$ cat config.mk
export PLATFORM = asap7
export DESIGN_NAME = bcd_updown_counter_n
export DESIGN_NICKNAME = d
export VERILOG_FILES = /design/src/rtl/bcd_pkg.sv /design/src/rtl/bcd_digit_cell.sv /design/src/rtl/bcd_updown_counter_n.sv
export SDC_FILE = /design/constraint.sdc
export NUM_CORES = 1
export LEC_CHECK = 0
export BUFFER_PORTS_ARGS = -buffer_cell BUFx2_ASAP7_75t_R
export CORE_UTILIZATION = 52
export CORNER = TC
export DETAILED_ROUTE_END_ITERATION = 16
export GPL_TIMING_DRIVEN = 0
export HOLD_SLACK_MARGIN = 3.0
export PLACE_DENSITY = 0.8
export SLEW_MARGIN = 5
export SYNTH_ARGS = -nofsm -noshare
export SYNTH_HDL_FRONTEND = slang
export SYNTH_HIERARCHICAL = 1
export SYNTH_MINIMUM_KEEP_SIZE = 0
export SYNTH_SLANG_ARGS = --single-unit
export TNS_END_PERCENT = 20
$ cat constraint.sdc
# times in ps, capacitances in fF
create_clock -name clk -period 400 [get_ports clk]
set_clock_uncertainty 15 [all_clocks]
set_input_delay 0 -clock clk [delete_from_list [all_inputs] [get_ports clk]]
set_output_delay 0 -clock clk [all_outputs]
set_load 0.5 [all_outputs]
$ cat src/rtl/bcd_pkg.sv
// Shared BCD digit type and digit limits for the up/down display counter.
package bcd_pkg;

  typedef logic [3:0] bcd_digit_t;

  localparam bcd_digit_t BCD_MAX = 4'd9;
  localparam bcd_digit_t BCD_MIN = 4'd0;

endpackage

$ cat src/rtl/bcd_digit_cell.sv
// One BCD digit register with increment/decrement, rollover gating and parallel load.
module bcd_digit_cell
  import bcd_pkg::*;
(
  input  logic       clk,
  input  logic       rst,
  input  logic       step,
  input  logic       upd,
  input  logic       wrap_en,
  input  logic       ld,
  input  logic [3:0] ld_val,
  output logic [3:0] q,
  output logic       is_max,
  output logic       is_min
);

  bcd_digit_t q_next;

  assign is_max = (q == BCD_MAX);
  assign is_min = (q == BCD_MIN);

  // Load wins over stepping; a digit at its boundary only rolls over when wrap_en allows it
  always_comb begin
    q_next = q;
    if (ld) begin
      q_next = ld_val;
    end else if (step) begin
      if (upd) begin
        if (!is_max)      q_next = q + 4'd1;
        else if (wrap_en) q_next = BCD_MIN;
      end else begin
        if (!is_min)      q_next = q - 4'd1;
        else if (wrap_en) q_next = BCD_MAX;
      end
    end
  end

  always_ff @(posedge clk or negedge rst) begin
    if (!rst) q <= BCD_MIN;
    else      q <= q_next;
  end

endmodule

$ cat src/rtl/bcd_updown_counter_n.sv
// N-digit packed-BCD up/down counter with per-digit load, sync clear, tick prescaler
// and wrap/saturate behaviour at the all-9 / all-0 limits.
module bcd_updown_counter_n
  import bcd_pkg::*;
#(
  parameter  int unsigned NUM_DIGITS = 8,
  parameter  int unsigned TICK_DIV   = 1,
  localparam int unsigned IDX_W      = (NUM_DIGITS > 1) ? $clog2(NUM_DIGITS) : 1
) (
  input  logic                    clk,
  input  logic                    rst,
  input  logic                    en,
  input  logic                    upd,
  input  logic                    sat_mode,
  input  logic                    clear,
  input  logic                    load,
  input  logic [IDX_W-1:0]        load_idx,
  input  logic [3:0]              load_digit,
  output logic [4*NUM_DIGITS-1:0] count,
  output logic                    wrap,
  output logic                    at_limit,
  output logic                    load_err
);

  logic [NUM_DIGITS-1:0] is_max;
  logic [NUM_DIGITS-1:0] is_min;
  logic [NUM_DIGITS-1:0] carry;
  logic [NUM_DIGITS-1:0] step;
  logic [NUM_DIGITS-1:0] ld;
  logic                  limit;
  logic                  idx_ok;
  logic                  load_ok;
  logic                  tick;
  logic                  wrap_en;
  bcd_digit_t            ld_val;

  // carry[i]: every digit below i sits at the boundary for the current direction
  always_comb begin
    logic run;
    run   = 1'b1;
    carry = '0;
    for (int i = 0; i < NUM_DIGITS; i++) begin
      carry[i] = run;
      run      = run & (upd ? is_max[i] : is_min[i]);
    end
    limit = run;
  end

  assign at_limit = limit;
  assign wrap_en  = ~(sat_mode & limit);

  // A full-range index field cannot address a missing digit
  if ((1 << IDX_W) == NUM_DIGITS) begin : g_idx_full
    assign idx_ok = 1'b1;
  end else begin : g_idx_part
    assign idx_ok = (load_idx < IDX_W'(NUM_DIGITS));
  end

  assign load_ok = idx_ok & (load_digit <= BCD_MAX);

  if (TICK_DIV == 1) begin : g_no_psc
    assign tick = en & ~clear & ~load;
  end else begin : g_psc
    localparam int unsigned PSC_W = $clog2(TICK_DIV);
    localparam logic [PSC_W-1:0] PSC_LAST = PSC_W'(TICK_DIV - 1);

    logic [PSC_W-1:0] psc;

    assign tick = en & ~clear & ~load & (psc == PSC_LAST);

    // Load freezes the prescaler; dropping enable restarts the division
    always_ff @(posedge clk or negedge rst) begin
      if (!rst) begin
        psc <= '0;
      end else if (clear) begin
        psc <= '0;
      end else if (!load) begin
        if (!en)                 psc <= '0;
        else if (psc == PSC_LAST) psc <= '0;
        else                      psc <= psc + PSC_W'(1);
      end
    end
  end

  // Clear is applied as a zero load into every digit
  assign ld_val = clear ? BCD_MIN : load_digit;

  for (genvar i = 0; i < NUM_DIGITS; i++) begin : g_digit
    assign step[i] = tick & carry[i];
    assign ld[i]   = clear | (load & load_ok & (load_idx == IDX_W'(i)));

    bcd_digit_cell u_cell (
      .clk     (clk),
      .rst     (rst),
      .step    (step[i]),
      .upd     (upd),
      .wrap_en (wrap_en),
      .ld      (ld[i]),
      .ld_val  (ld_val),
      .q       (count[4*i +: 4]),
      .is_max  (is_max[i]),
      .is_min  (is_min[i])
    );
  end

  always_ff @(posedge clk or negedge rst) begin
    if (!rst) begin
      wrap     <= 1'b0;
      load_err <= 1'b0;
    end else begin
      wrap     <= tick & limit & ~sat_mode;
      load_err <= ~clear & load & ~load_ok;
    end
  end

endmodule
$ cat asap7_excerpts/config.mk
# From asap7/config.mk (excerpt)
# A value set with ?= is a default, which the design's own settings replace.
export DONT_USE_CELLS          = *x1p*_ASAP7* *xp*_ASAP7*
export DONT_USE_CELLS          += SDF* ICG*
export PLACE_DENSITY ?= 0.60
export MIN_ROUTING_LAYER       ?= M2
export MIN_CLK_ROUTING_LAYER   ?= M4
export MAX_ROUTING_LAYER       ?= M7
$ cat asap7_excerpts/tech.lef
# From asap7/lef/asap7_tech_1x_201209.lef (excerpt)
LAYER M1
  TYPE ROUTING ;
  DIRECTION VERTICAL ;
  PITCH 0.036 ;
  WIDTH 0.018 ;
END M1
LAYER M2
  TYPE ROUTING ;
  DIRECTION HORIZONTAL ;
  WIDTH 0.018 ;
  PITCH 0.045 0.036 ;
END M2
LAYER M3
  TYPE ROUTING ;
  DIRECTION VERTICAL ;
  PITCH 0.036 ;
  WIDTH 0.018 ;
END M3
LAYER M4
  TYPE ROUTING ;
  DIRECTION HORIZONTAL ;
  PITCH 0.048 ;
  WIDTH 0.024 ;
END M4
LAYER M5
  TYPE ROUTING ;
  DIRECTION VERTICAL ;
  PITCH 0.048 ;
  WIDTH 0.024 ;
END M5
LAYER M6
  TYPE ROUTING ;
  DIRECTION HORIZONTAL ;
  PITCH 0.064 ;
  WIDTH 0.032 ;
END M6
LAYER M7
  TYPE ROUTING ;
  DIRECTION VERTICAL ;
  PITCH 0.064 ;
  WIDTH 0.032 ;
  TYPE ROUTING ;
  DIRECTION VERTICAL ;
END M7
# From asap7/lef/asap7sc7p5t_28_R_1x_220121a.lef (excerpt)
SITE asap7sc7p5t
  CLASS CORE ;
  SIZE 0.054 BY 0.270 ;
END asap7sc7p5t
$ cat asap7_excerpts/setRC.tcl
# From asap7/setRC.tcl (excerpt)
# kohm/um and fF/um, for estimates until the routed wires are extracted.
set_layer_rc -layer M2 -resistance 4.62311E-02 -capacitance 1.84542E-01
set_layer_rc -layer M3 -resistance 3.63251E-02 -capacitance 1.53955E-01
set_layer_rc -layer M4 -resistance 2.03083E-02 -capacitance 1.89434E-01
set_layer_rc -layer M5 -resistance 1.93005E-02 -capacitance 1.71593E-01
set_layer_rc -layer M6 -resistance 1.18619E-02 -capacitance 1.76146E-01
set_layer_rc -layer M7 -resistance 1.25311E-02 -capacitance 1.47030E-01
set_wire_rc -signal -resistance 3.23151E-02 -capacitance 1.73323E-01
set_wire_rc -clock -resistance 5.13971E-02 -capacitance 1.44549E-01
$ cat asap7_excerpts/cells.lib
/* Excerpt of the cell library that the flow read, with its values unchanged. Cells: for some kinds
   of gate, the type with the most total area after synthesis of the first run. It also covers part
   of the worst setup path after layout of the first run. Some of that path's arcs have their delay
   table, in full. Where several tables fit an arc's edges, the slowest sets its delay; tables that
   set no delay on this path are left out. Further tables are examples, with their first few index
   points only. Units and nominal conditions, the same in each file, are given once. Other cells,
   attributes and tables are omitted. */
/* asap7/lib/NLDM/asap7sc7p5t_AO_RVT_TT_nldm_211120.lib.gz */
library (asap7sc7p5t_AO_RVT_TT_nldm_211120) {
  delay_model : table_lookup;
  capacitive_load_unit (1,ff);
  leakage_power_unit : "1pW";
  time_unit : "1ps";
  voltage_unit : "1V";
  nom_temperature : 25;
  nom_voltage : 0.7;
  operating_conditions (PVT_0P7V_25C) {
    process : 1;
    temperature : 25;
    voltage : 0.7;
  }
  cell (AO21x1_ASAP7_75t_R) {
    area : 0.08748;
    leakage_power () {
      value : 121.333;
    }
    pin (Y) {
      direction : output;
      function : "(A1 * A2) + (B)";
      max_capacitance : 46.08;
    }
    pin (A1) {
      direction : input;
      capacitance : 0.556025;
    }
    pin (A2) {
      direction : input;
      capacitance : 0.57002;
    }
    pin (B) {
      direction : input;
      capacitance : 0.570737;
    }
  }
}
/* asap7/lib/NLDM/asap7sc7p5t_OA_RVT_TT_nldm_211120.lib.gz */
library (asap7sc7p5t_OA_RVT_TT_nldm_211120) {
  lu_table_template (delay_template_7x7_x1) {
    variable_1 : input_net_transition;
    variable_2 : total_output_net_capacitance;
  }
  cell (OA211x2_ASAP7_75t_R) {
    area : 0.11664;
    leakage_power () {
      value : 158.446;
    }
    pin (Y) {
      direction : output;
      function : "(A1 * B * C) + (A2 * B * C)";
      max_capacitance : 92.16;
    }
    pin (A1) {
      direction : input;
      capacitance : 0.488092;
    }
    pin (A2) {
      direction : input;
      capacitance : 0.516908;
    }
    pin (B) {
      direction : input;
      capacitance : 0.393812;
    }
    pin (C) {
      direction : input;
      capacitance : 0.404454;
    }
  }
  cell (OA21x2_ASAP7_75t_R) {
    area : 0.10206;
    pin (Y) {
      direction : output;
      function : "(A1 * B) + (A2 * B)";
      max_capacitance : 92.16;
      timing () {
        related_pin : "B";
        timing_sense : positive_unate;
        timing_type : combinational;
        when : "(A1 * !A2)";
        cell_rise (delay_template_7x7_x1) {
          index_1 ("5, 10, 20, 40, 80, 160, 320");
          index_2 ("1.44, 2.88, 5.76, 11.52, 23.04, 46.08, 92.16");
          values ( \
            "21.7928, 25.4705, 31.8497, 43.6419, 66.6094, 112.272, 203.448", \
            "22.9436, 26.6196, 33.0126, 44.8115, 67.7867, 113.45, 204.626", \
            "25.2324, 28.9025, 35.2839, 47.0827, 70.0692, 115.737, 206.917", \
            "29.2952, 33.0099, 39.4472, 51.2875, 74.2873, 119.955, 211.137", \
            "35.3927, 39.2085, 45.718, 57.6294, 80.7269, 126.425, 217.599", \
            "43.9124, 47.909, 54.5765, 66.5786, 89.7647, 135.739, 226.766", \
            "55.1543, 59.5648, 66.5564, 78.8002, 101.9, 147.681, 239.123" \
          );
        }
      }
    }
    pin (A1) {
      direction : input;
      capacitance : 0.554684;
    }
    pin (A2) {
      direction : input;
      capacitance : 0.584891;
    }
    pin (B) {
      direction : input;
      capacitance : 0.572654;
    }
  }
}
/* asap7/lib/NLDM/asap7sc7p5t_SEQ_RVT_TT_nldm_220123.lib */
library (asap7sc7p5t_SEQ_RVT_TT_nldm_220123) {
  power_lut_template (passive_power_template_7x1) {
    variable_1 : input_transition_time;
  }
  cell (DFFASRHQNx1_ASAP7_75t_R) {
    area : 0.37908;
    leakage_power () {
      value : 288.555;
    }
    pin (QN) {
      direction : output;
      function : "IQN";
      max_capacitance : 46.08;
    }
    pin (CLK) {
      direction : input;
      capacitance : 0.462899;
      internal_power () {
        when : "(!D * !RESETN * !SETN * !QN)";
        rise_power (passive_power_template_7x1) {
          index_1 ("5, 10, 20");
          values ( \
            "0.267014, 0.264108, 0.259228" \
          );
        }
      }
    }
    pin (D) {
      direction : input;
      capacitance : 0.561679;
    }
    pin (RESETN) {
      direction : input;
      capacitance : 0.73979;
    }
    pin (SETN) {
      direction : input;
      capacitance : 1.07945;
    }
    ff (IQN,IQNN) {
      clear : "!SETN";
      clocked_on : "CLK";
      next_state : "!D";
      preset : "!RESETN";
    }
  }
}
/* asap7/lib/NLDM/asap7sc7p5t_SIMPLE_RVT_TT_nldm_211120.lib.gz */
library (asap7sc7p5t_SIMPLE_RVT_TT_nldm_211120) {
  lu_table_template (delay_template_7x7_x1) {
    variable_1 : input_net_transition;
    variable_2 : total_output_net_capacitance;
  }
  power_lut_template (power_template_7x7_x1) {
    variable_1 : input_transition_time;
    variable_2 : total_output_net_capacitance;
  }
  cell (AND3x1_ASAP7_75t_R) {
    area : 0.08748;
    leakage_power () {
      value : 100.76;
    }
    pin (Y) {
      direction : output;
      function : "(A * B * C)";
      max_capacitance : 46.08;
      internal_power () {
        related_pin : "C";
        rise_power (power_template_7x7_x1) {
          index_1 ("5, 10");
          index_2 ("0.72, 1.44, 2.88");
          values ( \
            "0.0961498, 0.100344, 0.104852", \
            "0.092988, 0.09699, 0.101525" \
          );
        }
      }
    }
    pin (A) {
      direction : input;
      capacitance : 0.589755;
    }
    pin (B) {
      direction : input;
      capacitance : 0.553015;
    }
    pin (C) {
      direction : input;
      capacitance : 0.55229;
    }
  }
  cell (AND4x1_ASAP7_75t_R) {
    area : 0.10206;
    pin (Y) {
      direction : output;
      function : "(A * B * C * D)";
      max_capacitance : 46.08;
      timing () {
        related_pin : "C";
        timing_sense : positive_unate;
        timing_type : combinational;
        cell_rise (delay_template_7x7_x1) {
          index_1 ("5, 10, 20, 40, 80, 160, 320");
          index_2 ("0.72, 1.44, 2.88, 5.76, 11.52, 23.04, 46.08");
          values ( \
            "29.1227, 33.2844, 40.2622, 52.5366, 75.6765, 121.208, 212.035", \
            "30.149, 34.2981, 41.2794, 53.57, 76.6978, 122.235, 213.059", \
            "31.9729, 36.1195, 43.0939, 55.3747, 78.5189, 124.06, 214.892", \
            "35.315, 39.5005, 46.5106, 58.8373, 81.9957, 127.555, 218.387", \
            "40.4174, 44.717, 51.9098, 64.4859, 87.8195, 133.384, 224.23", \
            "48.2409, 52.7504, 60.1525, 72.8485, 96.2897, 142.225, 233.187", \
            "58.9637, 63.9087, 71.7475, 84.7409, 108.339, 154.215, 245.122" \
          );
        }
      }
    }
    pin (A) {
      direction : input;
      capacitance : 0.59462;
    }
    pin (B) {
      direction : input;
      capacitance : 0.552521;
    }
    pin (C) {
      direction : input;
      capacitance : 0.549304;
    }
    pin (D) {
      direction : input;
      capacitance : 0.567779;
    }
  }
}
# The excerpt's cells in the synthesized netlist of the first run
[synth_cells_by_type]
columns = ["cell", "n", "area_um2"]
rows = [
  ["DFFASRHQNx1", 34, 12.889],
  ["AND3x1", 45, 3.937],
  ["AO21x1", 45, 3.937],
  ["OA211x2", 33, 3.849],
  ["AND4x1", 25, 2.552],
  ["OA21x2", 16, 1.633],
  ["other types (23)", 310, 30.108],
  ["all cells", 508, 58.903],
]

# Cell delays on the worst setup path of the routed design of the first run
# With extracted wires. A load is pins plus wire; the timer also models wire resistance, so a delay can differ from the table's value at that load.
[layout_path_start]
path_type = "reg-to-reg"
launch_clk_at_ps = 51.4
[layout_path_arcs]
columns = ["cell", "pins", "edges", "wire_delay_in_ps", "input_slew_ps", "load_cap_fF", "cell_delay_ps", "out_arrival_ps"]
rows = [
  ["DFFASRHQNx1", "CLK->QN", "rise->fall", 0.0, 31.9, 1.29, 65.3, 116.7],
  ["BUFx6f", "A->Y", "fall->fall", 0.1, 26.2, 4.01, 23.7, 140.5],
  ["INVx4", "A->Y", "fall->rise", 1.0, 10.7, 1.54, 7.1, 148.7],
  ["AND4x1", "C->Y", "rise->rise", 0.1, 6.6, 0.75, 29.6, 178.4],
  ["AND2x2", "B->Y", "rise->rise", 0.1, 14.8, 0.54, 20.3, 198.7],
  ["AO32x1", "B1->Y", "rise->rise", 0.0, 13.7, 2.32, 33.5, 232.2],
  ["AND4x2", "C->Y", "rise->rise", 0.4, 28.0, 3.02, 44.7, 277.3],
  ["NAND2x2", "B->Y", "rise->fall", 0.3, 24.2, 7.95, 21.5, 299.1],
  ["INVx1", "A->Y", "fall->rise", 2.2, 32.6, 0.65, 13.7, 315.0],
  ["AND3x1", "C->Y", "rise->rise", 0.1, 14.8, 2.12, 31.8, 346.8],
  ["OA21x2", "B->Y", "rise->rise", 0.2, 25.3, 2.50, 28.9, 376.0],
  ["OR5x1", "C->Y", "rise->rise", 0.3, 17.0, 0.66, 22.1, 398.3],
  ["OA211x2", "B->Y", "rise->rise", 0.1, 10.8, 0.62, 26.0, 424.4],
]
[layout_capture]
arrival_time_ps = 424.4
required_ps = 419.5
setup_slack_ps = -4.9

==> results of run 1 <==
[power breakdown]
part	internal, mW	switching [mW]	leakage (nW)
sequential	0.0880	0.00423	5.82
clock	0.0221	0.0328	0.657
combinational	0.0925	0.0981	49.0
total	0.203	0.135	55.4
[critical path: cells and delay by family (launching register included)]
| family | cells | cell delay (ps) |
|---|---|---|
| simple gates | 6 | 170 |
| flops | 1 | 65 |
| compound gates | 3 | 88 |
| buf+inv | 3 | 45 |
[path summary, 6_finish.rpt]
path                       depth (start not counted)                   start                      to
min in group asynchronous                          5                     rst                load_err
max in group asynchronous                          5                     rst  g_digit[0].u_cell/q[1]
hold / removal                                     5             load_idx[2]  g_digit[0].u_cell/q[3]
hold reg to reg                                    3  g_digit[5].u_cell/q[3]  g_digit[5].u_cell/q[3]
setup reg to reg                                  12  g_digit[1].u_cell/q[3]  g_digit[0].u_cell/q[1]
setup / recovery                                  12  g_digit[1].u_cell/q[3]  g_digit[0].u_cell/q[1]
[layer usage]
metal | part of all wire (%) | track usage [%] | wire length [um]
M7 | 0 | 0 | 0
M6 | 0 | 0 | 0
M5 | 2.3 | 2.09 | 31
M4 | 10 | 1.60 | 134
M3 | 55 | 22.5 | 728
M2 | 33 | 21.8 | 437
[area by class of cell]
cell class	count	area [um^2]	share of cell area (%)
tie cells	34	1.49	2.13
multi-input cells	359	37.5	53.6
clock buffers	6	0.539	0.772
clock inverters	1	0.0729	0.104
inverters	72	4.10	5.86
flip-flops and latches	34	12.9	18.4
plain buffers	33	4.26	6.09
repair buffers	88	6.79	9.72
well taps	78	2.27	3.26
[registers in the layout (all words and copies together), names as in the netlist]
name              cells
wrap                  1
load_err              1
g_digit.u_cell/q     32
[per-stage QoR]
stage,utilization (%),TNS (ps),hold WS [ps],instance area (um^2)
4_1_cts,62.5,-0.512,4.08,69.7
6_report,62.7,-39.4,8.23,69.9
2_1_floorplan,-,0,-36.2,60.0
3_3_place_gp,58.9,-1113,13.9,65.7
5_1_grt,62.7,-262,7.24,69.9
3_5_place_dp,58.9,-1347,13.4,65.7
[logic make-up after synthesis]
logic type	Yosys count	synth area share, %
buf+inv	106	14.1
xor+xnor	16	4.36
flops	34	21.9
other cells	9	0.668
simple gates	205	32.7
compound gates	138	26.3
[synthesized netlist by cell type (all sizes together), types with 9 or more instances]
library cell and count:
AND2 25, AND3 47, AND4 26, AO21 45, AO32 11, BUF 34
DFFASRHQN 34, INV 72, NAND2 25, NOR2 26, OA21 16, OA211 33
OAI21 17, OR3 16, OR4 24, OR5 16, TIEHI 9, XOR2 16
[cells in the final DEF (no fill, tap or decap), types with 2 or more instances in the layout]
cell         count
OAI21x1         17
AO32x1          11
OA211x2         33
DFFASRHQNx1     34
AOI21x1          8
NOR2x1          26
INVx2           13
AND4x2           2
TIEHIx1         34
AND3x1          45
OR4x1           24
INVx1           38
INVx3           15
BUFx6f          18
BUFx4f           7
OR5x1           16
OA21x2          16
BUFx3           29
NAND2x1         24
BUFx2           71
AO31x2           8
INVx4            4
OR3x1           16
XOR2x2          16
INVx5            3
AO21x1          45
AND4x1          24
AND2x2          24
[repair_timing]
action	4_1_cts	5_1_grt
gates cloned	0	0
pin swaps	9	15
endpoints found under the hold margin	68	1
setup buffers	22	1
gates resized for setup	13	5
hold buffers	18	1
setup endpoints to repair	32	32
==> results.md, run 1 <==
* Status: finished with violations
* Violated checks: setup timing
* CTS buffer count at 5
* Die height at 12.6 um
* Mapped Avg Cell Area at 0.116 um^2
* Clock sinks at 34
* Final Non-Filler Cells at 705
* FMAX at 2470 MHz
* Startpoint types: register
* Hold Violations, Final at 0
* Largest net degree at the start of global routing at 57
* # rows at 39
* HPWL after DPL at 928 um
* Final Cycle Share at 101%
* DIE AREA at 160 um^2
* RSZ-0062 raised after global routing: yes
* Placed insts at 658
* P per Cell Area at 4830 mW/mm^2
* Pwr Total at 0.338 mW
* Vias at 5176
* Seq cells post-synth at 34
* Synthesized area at 58.9 um^2
* Area leader, netlist: DFFASRHQNx1
* CP peak stage delay at 65 ps
* Total gr overflow at 0
* Reg2Reg Setup Slack at -5 ps
* Initial Util at 52.9%
* Slowest stage cell on the critical path: DFFASRHQNx1
* Final worst slack at -4.91 ps
* Syn Inst Count at 508
* YS warnings at 40
* Routed wire length at 1330 um
* CTS tree: done
* # DRC at 0
* Max-cap viol count at 0
* FFs w/ async S/R, synth at 100%
* Yosys cell types at 29
* Clk Latency, worst-skew pair at 52 ps
* Relative slew margins at 19.6%
* CTS H-tree lvls at 2
* Area contributors post-synth: DFFASRHQNx1 22%, AND3x1 6.7%, AO21x1 6.7%
* Total leakage power at 55.4 nW
* Final setup fails at 12
* Fillers at 618
* Worst-path maximum fanout at 8
* Fin nets at 641
* Vias in the first global route at 4714
* Crit end category: register
* Width of the chip at 12.6 um
* Ys flop type: DFFASRHQNx1
* Final min period at 405 ps
* Deepest clock path buffer count at 2
* First-pass GRT wire length at 2160 um
* Critical path class: register to register
* Routability-driven placement congestion ratio at 0.523
* CP required at 419 ps
* Critical-path cell list: BUFx6f > INVx4 > AND4x1 > AND2x2 > AO32x1 > AND4x2 > NAND2x2 > INVx1 > AND3x1 > OA21x2 > OR5x1 > OA211x2
* Share of cells above drive strength 1 at 42.3%
* Sequential element share of the synthesized area at 21.9%
* DR iter-0 viols at 147
* Share of the synthesized area in the top cell type at 21.9%
* VDD IR-drop max at 2.05 mV
* Worst Path Arrival at 424 ps
* Core Box Area at 111 um^2
* CTS root buffer: BUFx2
* PortBufs at 47
* Vias per inst at 7.34
* DRT antenna net count at 0
* Max-slew violations at 0
* Hold crit path type: input pin to register
* Clk pin slew, worst setup/hold paths at 32 ps
* Wirelength per Cell at 1.89 um
* Layout area overhead at 18.6%
* Detailed Routing Iterations Pass 1 at 4
* Place WS at -49.1 ps
* Tightest Pin Transition at 257 ps
* IO Pins at 49
* Number of diodes at 0
* GRT Util Overall at 9.98%
Note: power is estimated with default switching activity, not from simulation.
==> inputs of run 2 (changes only) <==
Settings changed: ABC_AREA set to 1.
==> results.md, run 2 <==
* Status: finished clean
* Comb power frac at 64.5%
* Seq pwr share at 20.1%
* Number of diodes at 0
* Width of the chip at 13.7 um
* PortBufs at 48
* Clk pin slew, worst setup/hold paths at 23 ps
* IO Pins at 49
* VDD IR-drop max at 2.64 mV
* Crit end category: register
* Share of the synthesized area in the top cell type at 18.0%
* Most frequent cell after synthesis: OAI21x1
* Vias at 5126
* Routed wire length at 1340 um
* Largest net degree at the start of global routing at 35
* Core Box Area at 135 um^2
* FMAX at 2530 MHz
* GRT Util Overall at 8.97%
* Pint at 0.295 mW
* Setup TNS at 0 ps
* Fin nets at 731
* CP required at 427 ps
* Wirelength per Cell at 1.67 um
* DRT M2 WL at 476 um
* Deepest clock path buffer count at 2
* Worst-path maximum fanout at 7
* Final Cycle Share at 99.0%
* CTS tree: done
* Seq cells post-synth at 34
* Area contributors post-synth: DFFASRHQNx1 18%, OAI21x1 11%, AOI21x1 9.5%
* Ys flop type: DFFASRHQNx1
* DRT antenna net count at 0
* Synth top cells by count: 67 x OAI21x1, 64 x NAND2x1, 58 x AOI21x1
* Most common cell after layout, fill and taps aside: BUFx2
* Total leakage power at 64.5 nW
* Die height at 13.7 um
* Sw Pwr at 0.240 mW
* Hold Violations, Final at 0
* First-pass GRT wire length at 2280 um
* Mapped Avg Cell Area at 0.122 um^2
* Relative slew margins at 49.2%
* # rows at 43
* CTS buffer count at 5
* Clk Latency, worst-skew pair at 57 ps
* Clock sinks at 34
* Routability-driven placement congestion ratio at 0.577
* Syn Inst Count at 587
* Top reg by flops: g_digit.u_cell/q
* Startpoint types: register
* Max-slew violations at 0
* Pwr Total at 0.535 mW
* FFs w/ async S/R, synth at 100%
* M3 wire length at 743 um
* YS warnings at 40
* Final min period at 396 ps
* DIE AREA at 188 um^2
* Max-cap viol count at 0
* Sequential element share of the synthesized area at 18.0%
* CTS H-tree lvls at 2
* # DRC at 0
* Worst reg2reg startpoint: g_digit[4].u_cell/q[1]
* Clock Power Share at 15.4%
* Area leader, netlist: DFFASRHQNx1
* DR iter-0 viols at 81
* Layout area overhead at 18.5%
* Crit path launch: g_digit[4].u_cell/q[1]
* Share of cells above drive strength 1 at 44.6%
* Commonest non-fill, non-tap cells in the layout: 70 x BUFx2, 67 x OAI21x1, 63 x NAND2x1
* Max reg flops at 32
* Tightest Pin Transition at 163 ps
* Hold crit path type: input pin to register
* Vias in the first global route at 4994
* Reg2Reg Setup Slack at 4 ps
* Critical path class: register to register
* Initial Util at 52.8%
* Total gr overflow at 0
* Largest registers: g_digit.u_cell/q (32), load_err (1), wrap (1)
* HP Start: upd
* HPWL after DPL at 1040 um
* Wire length on M4 at 97 um
* Detailed Routing Iterations Pass 1 at 4
* Synthesized area at 71.5 um^2
* RSZ-0062 raised after global routing: yes
* Sw Share at 44.9%
* Final setup fails at 0
* P per Cell Area at 6320 mW/mm^2
* CTS root buffer: BUFx4
* Vias per inst at 6.38
* Worst Path Arrival at 423 ps
* Yosys cell types at 30
==> run 2: worst paths after layout <==
check                                         endpoint  depth (start not counted)
worst min register to register  g_digit[1].u_cell/q[1]                          4
worst max-delay path            g_digit[7].u_cell/q[1]                         15
worst max register to register  g_digit[7].u_cell/q[1]                         15
max in group asynchronous       g_digit[2].u_cell/q[1]                          4
min in group asynchronous       g_digit[4].u_cell/q[0]                          4
worst min-delay path            g_digit[0].u_cell/q[3]                          4
==> run 2: layer usage <==
layer	up-vias	share of wire, %	GRT usage, %
M1	2066	-	-
M2	2814	35	19.2
M3	214	55	20.3
M4	32	7.2	1.69
M5	0	1.9	1.80
M6	0	0	0
M7	-	0	0
==> run 2: logic make-up (layout without fill, tap and decap cells) <==
family	Yosys count	in the layout	synth area share [%]
AOI/OAI and AO/OA	161	161	25.5
and+or+nand+nor	243	243	39.2
xor gates and xnor gates	16	16	3.59
DFF	34	34	18.0
other	9	34	0.551
buffers and inverters	124	230	13.1
==> run 2: power groups by stage <==
stage,logic [mW],registers (mW),clock network (mW)
floorplan,0.269,0.116,0
global placement,0.310,0.117,0
detailed placement,0.314,0.117,0
CTS,0.334,0.109,0.0838
global route,0.361,0.108,0.0872
finish,0.345,0.107,0.0825
==> run 2: cell type report <==
class	instances	area, um^2
Timing Repair Buffer	98	8.02
Tap cell	86	2.51
Multi-Input combinational cell	420	49.4
Fill cell	711	50.8
Buffer	34	4.49
Clock buffer	7	0.919
Inverter	90	4.87
Clock inverter	1	0.0729
Tie cell	34	1.49
Sequential cell	34	12.9
==> run 2: critical path, cell delays in order, from the launching register on <==
cell and delay, ps:
DFFASRHQNx1 63, BUFx6f 26, NAND3x2 26, NOR2x2 20, INVx1 14, OAI21x1 14, NAND2x1 21, NOR2x1 26
BUFx3 27, INVx2 13, NOR3x1 17, NOR2x1 15, AOI21x1 20, NAND2x2 30, INVx1 17, AOI21x1 13
==> run 2: timing repair <==
action / in CTS / in global routing
gates cloned: 0 / 0
hold buffers: 14 / 0
gates resized for setup: 4 / 4
setup buffers: 19 / 17
endpoints found under the setup margin: 32 / 32
pin swaps: 8 / 23
hold endpoints to repair: 36 / 0
==> run 2: through the flow <==
| stage | util [%] | hold slack [ps] | cells | cell area, um^2 | setup WS, ps |
|---|---|---|---|---|---|
| after detailed placement | 58.1 | 21.2 | 746 | 78.7 | -22.1 |
| after CTS | 61.2 | 3.11 | 787 | 82.8 | 0.849 |
| after global placement | 58.1 | 21.6 | 746 | 78.7 | -15.8 |
| after global routing | 62.5 | 3.78 | 804 | 84.7 | -4.71 |
| after floorplan | - | -36.2 | 612 | 72.7 | 10.7 |
| final | 62.5 | 1.25 | 804 | 84.7 | 4.14 |
==> inputs of run 3 (changes only) <==
Settings changed: PLACE_DENSITY 0.8 to 0.76.
==> results.md, run 3 (same netlist as run 2, synthesis figures left out) <==
* Worst Path Arrival at 423 ps
* Final min period at 398 ps
* Fin nets at 740
* DIE AREA at 188 um^2
* VDD IR-drop max at 2.51 mV
* Wirelength per Cell at 1.64 um
* Wire length on M4 at 113 um
* Clock Power Share at 15.1%
* Hold endpoint: wrap
* Vias at 5202
* Setup TNS at 0 ps
* Startpoint types: register
* Routability-driven placement congestion ratio at 0.562
* Largest registers: g_digit.u_cell/q (32), load_err (1), wrap (1)
* Hold Violations, Final at 0
* Top delay family on crit path: simple AND/OR/NAND/NOR gates
* Total leakage power at 64.8 nW
* Worst reg2reg startpoint: g_digit[4].u_cell/q[0]
* DRT M2 WL at 502 um
* Initial Util at 52.8%
* First-pass GRT wire length at 2280 um
* Sw Share at 44.7%
* Max-cap viol count at 0
* Slowest stage cell on the critical path: DFFASRHQNx1
* CP peak stage delay at 61 ps
* Final Cycle Share at 99.4%
* CTS root buffer: BUFx4
* PortBufs at 48
* Vias in the first global route at 5022
* HPWL after DPL at 1020 um
* Number of diodes at 0
* Final setup fails at 0
* Vias per inst at 6.40
* Worst reg2reg path depth at 15
* M3 wire length at 696 um
* Max Used Layer: M5
* Commonest non-fill, non-tap cells in the layout: 76 x BUFx2, 67 x OAI21x1, 61 x NAND2x1
* Status: finished clean
* Comb power frac at 65.2%
* CTS H-tree lvls at 2
* Width of the chip at 13.7 um
* Fillers at 711
* P per Cell Area at 6330 mW/mm^2
* Share of cells above drive strength 1 at 45.1%
* Routed wire length at 1330 um
* Worst-path maximum fanout at 7
* Pint at 0.299 mW
* R2R Path End: g_digit[5].u_cell/q[1]
* Core Box Area at 135 um^2
* Tightest Pin Transition at 167 ps
* WHS Path Cells at 6
* Die height at 13.7 um
* CTS tree: done
* CTS buffer count at 5
* DR iter-0 viols at 67
* Detailed Routing Iterations Pass 1 at 4
* Pwr Total at 0.540 mW
* Max-slew violations at 0
* IO Pins at 49
* DRT antenna net count at 0
* Clk pin slew, worst setup/hold paths at 22 ps
* Crit-path most repeated cell: AOI21x1
* Crit end category: register
* Top reg by flops: g_digit.u_cell/q
* Most common cell after layout, fill and taps aside: BUFx2
* Clock sinks at 34
* Relative slew margins at 47.7%
* Critical path class: register to register
* HP Start: en
* Total gr overflow at 0
* Number of cells on the critical path at 15
* Hold crit path type: input pin to register
* Deepest clock path buffer count at 2
* Reg2Reg Setup Slack at 2 ps
* Layout area overhead at 19.4%
* Worst Path Buf+Inv at 4
* GRT Util Overall at 8.99%
* CP required at 425 ps
* Largest net degree at the start of global routing at 35
* Clk Latency, worst-skew pair at 58 ps
* # rows at 43
* Seq pwr share at 19.7%
* # DRC at 0
* FMAX at 2520 MHz
* RSZ-0062 raised after global routing: yes
* Sw Pwr at 0.241 mW
* Max reg flops at 32
* Critical-path cell list: BUFx6f > NOR2x2 > INVx2 > NOR2x1 > NAND2x1 > OAI21x1 > NAND2x1 > NOR2x1 > NAND3x2 > BUFx6f > NOR2x2 > AOI21x1 > BUFx3 > AOI21x1 > AOI21x1
## run 3: cell types whose count changed in the layout (fill, tap and decap cells not counted), moves of 2 or more
cell / before / now
NOR2x1: 48 / 51
NOR2x2: 23 / 20
NAND2x1: 63 / 61
BUFx3: 30 / 34
NAND2x2: 10 / 12
BUFx2: 70 / 76
## run 3: area by class of cell
| type | instances | area, um^2 | share of cell area [%] |
|---|---|---|---|
| tie cells | 34 | 1.49 | 1.74 |
| clock buffers | 8 | 0.962 | 1.13 |
| inverters | 90 | 4.87 | 5.71 |
| multi-input cells | 420 | 49.4 | 57.9 |
| repair buffers | 107 | 8.73 | 10.2 |
| flip-flops and latches | 34 | 12.9 | 15.1 |
| plain buffers | 34 | 4.49 | 5.26 |
| well taps | 86 | 2.51 | 2.94 |
## run 3: what timing repair did
action	CTS	global route
hold endpoints to repair	39	0
setup buffers	25	15
resized for setup	4	3
setup endpoints to repair	32	29
hold buffers	19	0
pin swaps	17	18
## run 3: stage by stage
step                instances  setup slack [ps]  hold WS, ps  utilization (%)  instance area (um^2)
floorplan                 612              10.7        -36.2                -                  72.7
global placement          746             -16.6         21.5             58.1                  78.7
detailed placement        746             -21.4         21.7             58.1                  78.7
CTS                       798             0.239         8.39             61.8                  83.7
global route              813             -11.7         9.49             63.0                  85.3
finish                    813              2.49         11.0             63.0                  85.3
## run 3: worst min-delay path, cell delays in order
cell	delay [ps]
BUFx2	16
AND3x4	27
BUFx12f	17
NAND2x1	8
BUFx2	17
NOR3x1	13
## run 3: routing by layer
layer / up-vias / GRT usage, %
M1: 2083 / -
M2: 2869 / 19.9
M3: 221 / 19.4
M4: 29 / 2.43
M5: 0 / 1.65
M6: 0 / 0
M7: - / 0
## run 3: power groups by stage
stage / sequential [mW] / clock, mW / combinational, mW
5_1_grt: 0.107 / 0.0867 / 0.368
3_3_place_gp: 0.117 / 0 / 0.310
6_report: 0.106 / 0.0817 / 0.352
4_1_cts: 0.106 / 0.0832 / 0.343
3_5_place_dp: 0.117 / 0 / 0.314
2_1_floorplan: 0.116 / 0 / 0.269
## run 3: worst max path at each step
stage,from,to
2_1_floorplan,g_digit[2].u_cell/q[3],g_digit[0].u_cell/q[0]
3_3_place_gp,g_digit[2].u_cell/q[3],g_digit[0].u_cell/q[2]
3_5_place_dp,g_digit[2].u_cell/q[3],g_digit[5].u_cell/q[2]
4_1_cts,g_digit[7].u_cell/q[0],g_digit[0].u_cell/q[1]
5_1_grt,g_digit[4].u_cell/q[0],g_digit[5].u_cell/q[1]
6_report,g_digit[4].u_cell/q[0],g_digit[5].u_cell/q[1]
